<file path="src/rtl/div_ratio_meter.sv">
// Measures the period and high time of a divided clock (sig_in) in clk_in cycles.
// Optional DIV_METER_AVG4_EN averages four back-to-back periods.
module div_ratio_meter #(
  parameter int unsigned CNT_W   = 16,
  parameter int unsigned TIMEOUT = 16'd65535
) (
  input  logic             clk_in,
  input  logic             rst,
  input  logic             sig_in,
  input  logic             start,
  output logic             busy,
  output logic             valid,
  output logic             error,
  output logic [CNT_W-1:0] period_out,
  output logic [CNT_W-1:0] high_out
);

  localparam int unsigned      WAIT_W    = 32;
  localparam logic [CNT_W-1:0] CNT_MAX   = '1;
  localparam logic [CNT_W-1:0] CNT_ONE   = CNT_W'(1);
  localparam logic [WAIT_W-1:0] WAIT_MAX  = '1;
  localparam logic [WAIT_W-1:0] WAIT_LAST = WAIT_W'(TIMEOUT - 1);

  typedef enum logic [2:0] {
    IDLE = 3'd0,
    ARM  = 3'd1,
    HIGH = 3'd2,
    LOW  = 3'd3,
    DONE = 3'd4
  } state_t;

  state_t            state;
  logic              s1, s2, s3;
  logic              rise_c, fall_c, timeout_c;
  logic [CNT_W-1:0]  period_cnt;
  logic [CNT_W-1:0]  high_cnt;
  logic [WAIT_W-1:0] wait_cnt;

`ifdef DIV_METER_AVG4_EN
  localparam int unsigned ACC_W = CNT_W + 2;
  logic [ACC_W-1:0] acc_period;
  logic [ACC_W-1:0] acc_high;
  logic [1:0]       per_idx;
  logic [ACC_W-1:0] sum_period_c;
  logic [ACC_W-1:0] sum_high_c;

  assign sum_period_c = acc_period + ACC_W'(period_cnt);
  assign sum_high_c   = acc_high + ACC_W'(high_cnt);
`endif

  assign rise_c = s2 & ~s3;
  assign fall_c = ~s2 & s3;

  // Wait counter reaching its last value ends the current measuring state on this cycle.
  assign timeout_c = (wait_cnt >= WAIT_LAST);

  function automatic logic [CNT_W-1:0] sat_inc(input logic [CNT_W-1:0] v);
    return (v == CNT_MAX) ? v : v + CNT_ONE;
  endfunction

  always_ff @(posedge clk_in) begin
    if (rst) begin
      state      <= IDLE;
      s1         <= 1'b0;
      s2         <= 1'b0;
      s3         <= 1'b0;
      period_cnt <= '0;
      high_cnt   <= '0;
      wait_cnt   <= '0;
      busy       <= 1'b0;
      valid      <= 1'b0;
      error      <= 1'b0;
      period_out <= '0;
      high_out   <= '0;
`ifdef DIV_METER_AVG4_EN
      acc_period <= '0;
      acc_high   <= '0;
      per_idx    <= '0;
`endif
    end else begin
      s1    <= sig_in;
      s2    <= s1;
      s3    <= s2;
      valid <= 1'b0;

      if (rise_c || fall_c) begin
        wait_cnt <= '0;
      end else if (wait_cnt != WAIT_MAX) begin
        wait_cnt <= wait_cnt + WAIT_W'(1);
      end

      case (state)
        IDLE: begin
          wait_cnt <= '0;
          if (start) begin
            state <= ARM;
            busy  <= 1'b1;
          end
        end

        ARM: begin
          if (timeout_c) begin
            state      <= DONE;
            valid      <= 1'b1;
            error      <= 1'b1;
            period_out <= '0;
            high_out   <= '0;
          end else if (rise_c) begin
            state      <= HIGH;
            period_cnt <= CNT_ONE;
            high_cnt   <= CNT_ONE;
`ifdef DIV_METER_AVG4_EN
            acc_period <= '0;
            acc_high   <= '0;
            per_idx    <= '0;
`endif
          end
        end

        // High time freezes on the fall cycle; the period keeps counting.
        HIGH: begin
          if (timeout_c) begin
            state      <= DONE;
            valid      <= 1'b1;
            error      <= 1'b1;
            period_out <= '0;
            high_out   <= '0;
          end else begin
            period_cnt <= sat_inc(period_cnt);
            if (fall_c) begin
              state <= LOW;
            end else begin
              high_cnt <= sat_inc(high_cnt);
            end
          end
        end

        LOW: begin
          if (timeout_c) begin
            state      <= DONE;
            valid      <= 1'b1;
            error      <= 1'b1;
            period_out <= '0;
            high_out   <= '0;
          end else if (rise_c) begin
`ifdef DIV_METER_AVG4_EN
            if (per_idx == 2'd3) begin
              state      <= DONE;
              valid      <= 1'b1;
              error      <= 1'b0;
              period_out <= sum_period_c[ACC_W-1:2];
              high_out   <= sum_high_c[ACC_W-1:2];
            end else begin
              state      <= HIGH;
              acc_period <= sum_period_c;
              acc_high   <= sum_high_c;
              per_idx    <= per_idx + 2'd1;
              period_cnt <= CNT_ONE;
              high_cnt   <= CNT_ONE;
            end
`else
            state      <= DONE;
            valid      <= 1'b1;
            error      <= 1'b0;
            period_out <= period_cnt;
            high_out   <= high_cnt;
`endif
          end else begin
            period_cnt <= sat_inc(period_cnt);
          end
        end

        DONE: begin
          state    <= IDLE;
          busy     <= 1'b0;
          wait_cnt <= '0;
        end

        default: begin
          state <= IDLE;
          busy  <= 1'b0;
        end
      endcase
    end
  end

endmodule
</file>
<file path="config.mk">
export PLATFORM = asap7
export DESIGN_NAME = div_ratio_meter
export DESIGN_NICKNAME = d
export VERILOG_FILES = /design/src/rtl/div_ratio_meter.sv
export SDC_FILE = /design/constraint.sdc
export NUM_CORES = 1
export LEC_CHECK = 0
export ABC_CLOCK_PERIOD_IN_PS = 260
export BUFFER_PORTS_ARGS = -buffer_cell BUFx2_ASAP7_75t_R
export CORE_ASPECT_RATIO = 1.4
export CORE_MARGIN = 1.5
export CORE_UTILIZATION = 40
export CORNER = BC
export CTS_CLUSTER_DIAMETER = 20
export DETAILED_ROUTE_END_ITERATION = 7
export MAX_ROUTING_LAYER = M5
export SLEW_MARGIN = 30
export SYNTH_ARGS = -nofsm -noshare
export SYNTH_HDL_FRONTEND = slang
export SYNTH_SLANG_ARGS = --single-unit
</file>
<file path="constraint.sdc">
# times in ps, capacitances in fF
create_clock -name clk_in -period 260 [get_ports clk_in]
set_clock_uncertainty 10 [all_clocks]
set_input_delay 78 -clock clk_in [delete_from_list [all_inputs] [get_ports clk_in]]
set_output_delay 78 -clock clk_in [all_outputs]
set_load 1 [all_outputs]
</file>
==> Yosys cells after proc, flatten, opt, wreduce, memory -nomap -nowiden <==
Index checks and enable logic that the tools add are counted.
{ "totals": {"word_cells": 89, "output_inout_bits": 35, "register_bits": 105, "inputBits": 4} }
{ "op_classes": {"magnitude_cmp": 1, "eq_ne": 19, "reduce_logical": 13, "bitwise": 5, "add_sub_neg": 3, "muxes": 36} }
{ "op_table": {"columns": ["op", "count"], "rows": [
  ["16-bit two-way mux", 14],
  ["16-bit one-hot mux with 2 select lines", 3],
  ["16-bit one-hot mux with 3 select lines", 1],
  ["16-bit by 1-bit adder with 16-bit output, second input constant", 2],
  ["32-bit by 1-bit adder with 32-bit output, second input constant", 1],
  ["16-bit equality test, second input constant", 2],
  ["32-bit by 16-bit greater-or-equal comparator with 1-bit output, second input constant", 1],
  ["32-bit != test, second input constant", 1],
  ["3-bit two-way mux", 7],
  ["2-bit != test, second input constant", 8],
  ["3-bit one-hot mux with 4 select lines", 1],
  ["6-bit AND reduction", 2],
  ["3-bit != test, second input constant", 3],
  ["1-bit two-way mux", 7],
  ["3-bit by 2-bit equality test with 1-bit output, second input constant", 2],
  ["1-bit one-hot mux with 2 select lines", 3],
  ["4-bit AND reduction", 1],
  ["2-bit nonzero test", 2],
  ["4-bit OR reduction", 1],
  ["3-bit by 1-bit equality test with 1-bit output, second input constant", 1],
  ["3-bit equality test, second input constant", 1],
  ["3-bit logical NOT", 1],
  ["1-bit NOT", 3],
  ["3-bit AND reduction", 1],
  ["other kinds (7)", 8]
]} }

==> Logic depth before layout (Yosys ltp) <==
Gate-level depths: netlist of the first run.
{ "logic_depth": {"depth_word": 5, "ltp_mapped": 9} }

==> Least setup slack after synthesis of the first run <==
Ideal clock, no wire load.
{ "synth_path": {"path_type": "flip-flop to flip-flop", "from": "reg high_cnt[1]", "to": "reg high_cnt[7]", "slack_ps": -15.5, "period_less_slack_ps": 275.5, "arrival_time_ps": 255.4, "n_path_buf": 2, "path_stages_with_launch": 9, "cell_sequence": "DFFHQNx1 > BUFx6f > OR5x1 > OR4x2 > OR4x1 > AO32x1 > BUFx6f > AO21x1 > OA211x2"} }
{ "synth_between": {"elab_chain_cells": 5} }
{ "synth_lines": {"columns": ["element", "line", "rtl"], "rows": [
  ["start: declaration", "36", "logic [CNT_W-1:0] high_cnt;"],
  ["start signal: assignment", "133", "high_cnt <= sat_inc(high_cnt);"],
  ["16-bit by 1-bit adder with 16-bit output", "58", "return (v == CNT_MAX) ? v : v + CNT_ONE;"],
  ["16-bit two-way mux", "58", null],
  ["16-bit two-way mux", "130", "if (fall_c) begin"],
  ["16-bit two-way mux", "122", "if (timeout_c) begin"],
  ["16-bit one-hot mux with 2 select lines", "92", "case (state)"]
]} }
Several ways; a longest one is shown, not always the timed one. The select of a mux whose other input is x is not followed.
A chain may end at the register's enable or synchronous reset.

==> Worst setup path in the final report of the first run <==
{ "layout_path": {"from": "reg wait_cnt[23]", "to": "reg high_out[0]"} }
{ "layout_between": {"elab_chain_cells": 3} }
{ "layout_lines": {"columns": ["element", "line", "rtl"], "rows": [
  ["start: declaration", "37", "logic [WAIT_W-1:0] wait_cnt;"],
  ["start signal: assignment", "89", "wait_cnt <= wait_cnt + WAIT_W'(1);"],
  ["32-bit by 16-bit greater-or-equal comparator with 1-bit output *", "55", "assign timeout_c = (wait_cnt >= WAIT_LAST);"],
  ["3-bit != test (no source line) (tied with other cells)", null, null],
  ["3-bit AND reduction (no source line) / 16-bit one-hot mux with 2 select lines (equally long branches)", null, null],
  ["end signal: assignment", "166", "high_out <= high_cnt;"],
  ["end: declaration", "15", "output logic [CNT_W-1:0] high_out"]
]} }
Every way passes the cells marked *; elsewhere a longest branch is shown, timed or not.

==> results.cfg, run 1 <==
[clocking]
cts_repair_resized_insts = 0
cts_root_buf = BUFx4
cts.hold.buffers_added = 0
clockBufferDepth = 2
clkSlewWorstSetupHoldPaths_ps = 24
cts_setup_buffers = 0
clock_tree.htree_level_count = 3
clkSinkCount = 105
tritoncts = done
clock_latency_ps = 52
numCtsBuffers = 9

[finish]
post_route_cells_drive_above_1_share_pct = 33.9
instances_no_fill = 776
final_util_pct = 46.7
layout_stage_area_growth_over_the_synthesis_result_pct = 14.0
filler_cell_count = 931
antennaDiodeCount = 0
num-nets-final = 657
stdcell_area_sq_um = 86.0

[critical_path]
worst_ep_arrival_time_ps = 281
worstPathMaxFanout = 22
r2r_setup_slack_ps = 13
crit-reg2reg-capture = high_out[0]
cp-start-kind = register
worst_r2r_startpoint = wait_cnt[23]
reg2regPathDepth = 8
cp.required_ps = 294
crit_type = register to register
nature_of_the_critical_path_endpoint = register

[timing]
grt_setup_unrepaired = false
post-route-period-util_pct = 94.9
fin_ws_ps = 13.1
holdWs_ps = 23.9
fmax_mhz = 4050
tightestPinTransition_ps = 61.2
final-max-slew-violation-count = 0
hold_fails_final_rpt = 0
finalSetupViolCount = 0
max_slew_margin_pct = 80.9
period_minus_slack_ps = 247

[min_path]
worstHoldEndpoint = s2
holdCritPathClass = register to register
worst_hold_startpoint = s1
hold-path-cell-count = 1

[placement]
pre_cts_ws_ps = 13.3
dp.cells = 760
routability_cong = 0.558
port-buffer-count = 38
detailed_place.area_sq_um = 83.7
post_detail_place_hpwl_um = 1010

[yosys]
synth_nets = 592
synth_cell_type_count = 31
seq_area_frac_synth_pct = 40.6
synth.top_cells.by_area = DFFHQNx1, AND2x2, OAI22x1, INVx1, AND3x1
synth-seq-cells = 105
top_area_cell_type_share_of_the_netlist_area_pct = 40.6
syn-mean-instance-area_sq_um = 0.128
synth.cell_area_sq_um = 75.4
yosys_warnings = 1
synthCells = 588
synth_area_leader = DFFHQNx1

[routing]
finalWirelength_um = 1360
drtAntennaViolNets = 0
drtIter0Drc = 168
vias_per_cell = 6.65
routed_wire_length_per_instance_um = 1.75
via_count = 5158
drc = 0
dr.pass1.iters = 3

[grt]
grt_pass1_wl_um = 2280
grt_overflow_total = 0
pin_count_of_the_biggest_net_entering_global_routing = 55
vias_in_the_first_global_route = 5013
globalRouteTotalUtil_pct = 7.94

[floorplanning]
placement_rows = 59
fp.dieH_um = 19.2
design.core.area_sq_um = 184
floorplan.die.width_um = 14.6
boundaryPins = 39
fp.dieArea_sq_um = 281
floorplan.initialDensity_pct = 41.0

[run]
drv.max_cap_violation_count = 0

[power]
ir_drop_uv = 5250
power_per_cell_area_nw_per_um2 = 12500
cellLeakagePower_uw = 0.0571

[outcome]
outcome = finished clean
## synth_stat cells, drive strengths merged
library cell    n
NAND2          32
AND3           33
OAI22          32
BUF            36
DFFHQN        105
AOI211          7
OA21           14
AO33            1
XOR2            7
AND5            9
XNOR2           2
OAI21          13
AND4           13
OR5             8
AOI21          10
AO32            2
AO221           1
OR4            18
OR2            15
OA31            1
AO21           22
NAND3           2
AND2           55
NOR2           20
NOR3            5
OR3            24
INV            80
OA211          21
## final cells by class
cell class                      count  area [sq um]  share of cell area (%)
Inverter                           80          3.50                    4.07
Tap cell                          118          3.44                    4.00
Clock buffer                       13          1.78                    2.07
Timing Repair Buffer               90          7.61                    8.85
Clock inverter                      3         0.525                   0.610
Multi-Input combinational cell    367          38.5                    44.8
Sequential cell                   105          30.6                    35.6
## layer usage
metal  wire length, um  vias up  track usage, %
M1                   -     2152               -
M2                 538     2839            12.5
M3                 728      134            13.5
M4                  52       33            1.80
M5                  38        0            1.61
M6                   0        0               -
M7                   0        -               -
## worst max-delay path, stage by stage, from the launching register on
cell and delay [ps]:
DFFHQNx1 53, AND4x1 26, AND5x1 31, OA211x2 24
BUFx3 19, NAND3x1 11, BUFx6f 23, OAI22x1 15
AND2x2 18
## logic make-up (layout without fill, tap and decap cells)
| group | Yosys count | in the layout | synth area share, % |
|---|---|---|---|
| flops | 105 | 105 | 40.6 |
| simple gates | 234 | 234 | 29.1 |
| xor+xnor | 9 | 9 | 1.91 |
| buf+inv | 116 | 186 | 8.37 |
| compound gates | 124 | 124 | 20.0 |
## power by group
group          internal, uW  total (uW)  leakage (uW)  switching, uW
Clock                   185         401       0.00176            216
Sequential              609         614        0.0173           4.67
Combinational          21.7        57.6        0.0380           35.8
## worst max path at each step
| stage | startpoint | endpoint | slack [ps] |
|---|---|---|---|
| after floorplan | high_cnt[0] | high_cnt[7] | -12 |
| after global placement | wait_cnt[16] | high_out[3] | 14 |
| after detailed placement | wait_cnt[23] | high_cnt[13] | 13 |
| after CTS | wait_cnt[23] | high_cnt[13] | 14 |
| after global routing | wait_cnt[23] | high_out[0] | 7 |
| final | wait_cnt[23] | high_out[0] | 13 |
## sequential cells by signal, summed over array words and instances (netlist names)
name / cells
wait_cnt: 32
high_cnt: 16
high_out: 16
period_cnt: 16
period_out: 16
state: 3
busy: 1
error: 1
s1: 1
s2: 1
s3: 1
valid: 1
## cell usage in the layout (no fill, tap or decap), types with 10 or more instances in the layout
cell type    n
INVx1       80
AND2x2      55
NAND2x1     32
BUFx3       47
OR2x2       15
AO21x1      22
BUFx2       39
AOI21x1     10
NOR2x1      20
OA211x2     21
OR4x1       17
OAI21x1     13
OA21x2      14
OR3x1       24
AND3x1      33
AND4x1      13
DFFHQNx1   105
OAI22x1     32
## through the flow
| step | TNS (ps) | power, uW |
|---|---|---|
| 2_1_floorplan | -31.8 | 690 |
| 3_3_place_gp | 0 | 697 |
| 3_5_place_dp | 0 | 697 |
| 4_1_cts | 0 | 1080 |
| 5_1_grt | 0 | 1100 |
| 6_report | 0 | 1070 |
Power figures use the tool's default switching activity.
==> run 2, diff against run 1 <==
Settings changed: CTS_BUF_LIST from default to BUFx8_ASAP7_75t_R BUFx16f_ASAP7_75t_R.
==> results.cfg, run 2 (synthesized netlist as in run 1, its figures left out) <==
[outcome]
outcome = finished clean

[finish]
largest_register_ffs = 32
layout_stage_area_growth_over_the_synthesis_result_pct = 14.5
num-nets-final = 657
most_frequent_cells_in_the_layout = DFFHQNx1, INVx1, AND2x2, BUFx3, BUFx2
antennaDiodeCount = 0
layout.cells.most_common = DFFHQNx1
top_register = wait_cnt
filler_cell_count = 929
instances_no_fill = 776
post_route_cells_drive_above_1_share_pct = 33.7
stdcell_area_sq_um = 86.4

[power]
power.total_uw = 1120
ir_drop_uv = 5110
cellLeakagePower_uw = 0.0575
power_per_cell_area_nw_per_um2 = 13000

[min_path]
hold-path-cell-count = 1
worstHoldEndpoint = s2
worst_hold_startpoint = s1
holdCritPathClass = register to register

[floorplanning]
placement_rows = 59
design.core.area_sq_um = 184
floorplan.die.width_um = 14.6
floorplan.initialDensity_pct = 41.0
fp.dieArea_sq_um = 281
fp.dieH_um = 19.2
boundaryPins = 39

[critical_path]
worstPathMaxFanout = 22
cp-start-kind = register
critPathBufInv = 2
r2r_setup_slack_ps = 15
crit-reg2reg-capture = high_out[0]
worst_r2r_startpoint = wait_cnt[23]
crit_chain = AND4x1, AND5x1, OA211x2, BUFx3, NAND3x1, BUFx6f, OAI22x1, AND2x2
crit_path_top_delay_cell = DFFHQNx1
cp.required_ps = 286
crit_type = register to register
critPathTopFamily = simple AND/OR/NAND/NOR gates
reg2regPathDepth = 8
nature_of_the_critical_path_endpoint = register
critical_path.max_stage_delay_ps = 51
worst_ep_arrival_time_ps = 271

[timing]
final-max-slew-violation-count = 0
fmax_mhz = 4080
hold_fails_final_rpt = 0
tightestPinTransition_ps = 62.5
grt_setup_unrepaired = false
post-route-period-util_pct = 94.2
finalSetupViolCount = 0
period_minus_slack_ps = 245
max_slew_margin_pct = 80.5

[clocking]
clock_tree.htree_level_count = 3
clock_latency_ps = 45
clkSlewWorstSetupHoldPaths_ps = 16
cts_root_buf = BUFx8
clkSinkCount = 105
cts.hold.buffers_added = 0
cts_setup_buffers = 0
cts_repair_resized_insts = 0
numCtsBuffers = 9
clockBufferDepth = 2
tritoncts = done

[grt]
grt_overflow_total = 0
grt_pass1_wl_um = 2280
globalRouteTotalUtil_pct = 7.93
pin_count_of_the_biggest_net_entering_global_routing = 55
vias_in_the_first_global_route = 5067

[routing]
drtAntennaViolNets = 0
vias_per_cell = 6.62
drc = 0
routed_wire_length_per_instance_um = 1.74
via_count = 5138
dr.pass1.iters = 4
drtIter0Drc = 143
finalWirelength_um = 1350

[placement]
port-buffer-count = 38
routability_cong = 0.558
detailed_place.area_sq_um = 83.7
dp.cells = 760
post_detail_place_hpwl_um = 1010

[run]
drv.max_cap_violation_count = 0
-- run 2: area by class of cell --
cell class	instances	area, sq um	area share [%]
Sequential cell	105	30.6	35.4
Timing Repair Buffer	90	7.61	8.81
Tap cell	118	3.44	3.98
Multi-Input combinational cell	367	38.5	44.6
Clock buffer	11	2.07	2.40
Inverter	80	3.50	4.05
Clock inverter	5	0.627	0.726
-- run 2: through the flow --
| step | utilization [%] | hold slack [ps] | worst slack (ps) | setup TNS, ps |
|---|---|---|---|---|
| floorplan | - | 22.8 | -12.2 | -31.8 |
| global placement | 45.5 | 23.1 | 13.7 | 0 |
| detailed placement | 45.5 | 23.4 | 13.3 | 0 |
| CTS | 46.9 | 23.8 | 16.3 | 0 |
| global route | 46.9 | 24.5 | 8.49 | 0 |
| finish | 46.9 | 23.4 | 15.0 | 0 |
-- run 2: how the worst max path moves through the flow --
| stage | start | to | slack (ps) | cells after the start |
|---|---|---|---|---|
| 3_3_place_gp | wait_cnt[16] | high_out[3] | 14 | 7 |
| 4_1_cts | wait_cnt[23] | high_cnt[13] | 16 | 7 |
| 6_report | wait_cnt[23] | high_out[0] | 15 | 8 |
| 2_1_floorplan | high_cnt[0] | high_cnt[7] | -12 | 8 |
| 5_1_grt | wait_cnt[1] | high_out[3] | 8 | 8 |
| 3_5_place_dp | wait_cnt[23] | high_cnt[13] | 13 | 7 |
-- run 2: metal layers --
metal	GRT usage [%]	up-vias	wire, um	share of wire, %
M1	-	2152	-	-
M2	12.6	2781	530	39
M3	13.4	171	719	53
M4	1.54	34	60	4.4
M5	1.92	0	42	3.1
M6	-	0	0	0
M7	-	-	0	0
-- run 2: report_power, final --
part	internal, uW	switching (uW)
combinational	21.7	35.8
sequential	613	4.69
clock	221	223
total	855	264
==> run 3, diff against run 2 <==
Settings changed: ABC_CLOCK_PERIOD_IN_PS 260 to 280.
Clock period 260 ps to 280 ps, I/O delays scaled along.
==> results.cfg, run 3 (synthesized netlist as in run 1, its figures left out) <==
[placement]
detailed_place.area_sq_um = 81.8
post_detail_place_hpwl_um = 1000
port-buffer-count = 38
pre_cts_ws_ps = 21.2
routability_cong = 0.589

[timing]
fin_ws_ps = 23.1
max_slew_margin_pct = 81.0
final-max-slew-violation-count = 0
tightestPinTransition_ps = 60.7
hold_fails_final_rpt = 0
grt_setup_unrepaired = false
period_minus_slack_ps = 257
fmax_mhz = 3890
post-route-period-util_pct = 91.8
finalSetupViolCount = 0
fin_setup_tns_ps = 0

[clocking]
cts_setup_buffers = 0
clkSlewWorstSetupHoldPaths_ps = 15
cts.hold.buffers_added = 0
clkSinkCount = 105
tritoncts = done
numCtsBuffers = 9
clock_tree.htree_level_count = 3
cts_repair_resized_insts = 0
clock_latency_ps = 43
clockBufferDepth = 2
cts_root_buf = BUFx8

[routing]
vias_per_cell = 6.73
drtIter0Drc = 69
m4_wirelength_um = 52
routed_wire_length_per_instance_um = 1.79
wl_m3_um = 718
finalWirelength_um = 1350
via_count = 5091
wl_m2_um = 538
dr.pass1.iters = 2
drtAntennaViolNets = 0
drc = 0

[power]
power_report.internal_total_uw = 775
power_per_cell_area_nw_per_um2 = 12000
power.total_uw = 1010
switching_share_pct = 23.3
p_seq_share_pct = 56.8
share_comb_of_total_power_pct = 5.2
ir_drop_uv = 3030
switching_power_uw = 235
cellLeakagePower_uw = 0.0538
clockPowerShare_pct = 38.0

[critical_path]
reg2regPathDepth = 7
crit_type = register to register
critPathTopFamily = simple AND/OR/NAND/NOR gates
crit_path_top_delay_cell = DFFHQNx1
worst_r2r_startpoint = high_cnt[11]
critPathBufInv = 1
crit-reg2reg-capture = high_cnt[1]
worst_ep_arrival_time_ps = 282
cp-start-kind = register
worstPathMaxFanout = 8
nature_of_the_critical_path_endpoint = register
crit_chain = OR2x2, OR5x1, OR4x1, AO32x1, BUFx3, AOI211x1, AO21x1
r2r_setup_slack_ps = 23
cp.required_ps = 305
critical_path.max_stage_delay_ps = 44

[floorplanning]
fp.dieH_um = 19.2
placement_rows = 59
floorplan.initialDensity_pct = 41.0
fp.dieArea_sq_um = 281
floorplan.die.width_um = 14.6
boundaryPins = 39
design.core.area_sq_um = 184

[outcome]
outcome = finished clean

[finish]
multi_input_area_sq_um = 38.5
largest_register_ffs = 32
stdcell_area_sq_um = 84.0
antennaDiodeCount = 0
layout.cells.most_common = DFFHQNx1
layout_stage_area_growth_over_the_synthesis_result_pct = 11.4
layout.area.seq_sq_um = 30.6
top_register = wait_cnt
post_route_cells_drive_above_1_share_pct = 31.8
filler_cell_count = 948
num-nets-final = 637
most_frequent_cells_in_the_layout = DFFHQNx1, INVx1, AND2x2, BUFx2, AND3x1

[min_path]
worst_hold_startpoint = s1
worstHoldEndpoint = s2
hold-path-cell-count = 1
holdCritPathClass = register to register

[grt]
globalRouteTotalUtil_pct = 7.79
grt_pass1_wl_um = 2200
grt_overflow_total = 0
vias_in_the_first_global_route = 4801
pin_count_of_the_biggest_net_entering_global_routing = 55

[run]
drv.max_cap_violation_count = 0
-- run 3: worst max-delay path by stage --
stage / from / end / slack [ps] / cells after the start
6_report: high_cnt[11] / high_cnt[1] / 23 / 7
5_1_grt: high_cnt[11] / high_cnt[1] / 18 / 7
4_1_cts: high_cnt[4] / high_cnt[5] / 24 / 7
3_5_place_dp: high_cnt[4] / high_cnt[5] / 21 / 7
3_3_place_gp: wait_cnt[25] / period_cnt[5] / 24 / 7
2_1_floorplan: high_cnt[1] / high_cnt[7] / 4 / 8
-- run 3: area by class of cell --
cell class	instances	share of cell area [%]
well taps	118	4.10
inverters	80	4.16
clock inverters	5	0.416
repair buffers	70	6.77
multi-input cells	367	45.8
clock buffers	11	2.29
flip-flops and latches	105	36.4
-- run 3: stage by stage --
| stage | util (%) | hold WS (ps) | cells |
|---|---|---|---|
| floorplan | - | 22.8 | 588 |
| global placement | 44.4 | 23.4 | 740 |
| detailed placement | 44.4 | 23.3 | 740 |
| CTS | 45.6 | 23.9 | 756 |
| global route | 45.6 | 25.5 | 756 |
| finish | 45.6 | 23.8 | 756 |
-- run 3: power groups by stage --
| stage | combinational (uW) | sequential, uW | clock, uW |
|---|---|---|---|
| floorplan | 48.8 | 591 | 0 |
| global placement | 52.6 | 593 | 0 |
| detailed placement | 53.1 | 593 | 0 |
| CTS | 53.3 | 574 | 390 |
| global route | 55.5 | 574 | 407 |
| finish | 52.9 | 574 | 384 |
-- run 3: routing by layer --
metal | GRT usage, % | vias up | part of all wire (%)
M7 | - | - | 0
M5 | 2.18 | 0 | 3.3
M6 | - | 0 | 0
M2 | 12.2 | 2789 | 40
M1 | - | 2112 | -
M3 | 13.2 | 155 | 53
M4 | 1.36 | 35 | 3.8
-- run 3: worst register-to-register path: stages, from the launching register on --
cell and delay, ps:
DFFHQNx1 44, OR2x2 24, OR5x1 41, OR4x1 36
AO32x1 42, BUFx3 28, AOI211x1 12, AO21x1 14
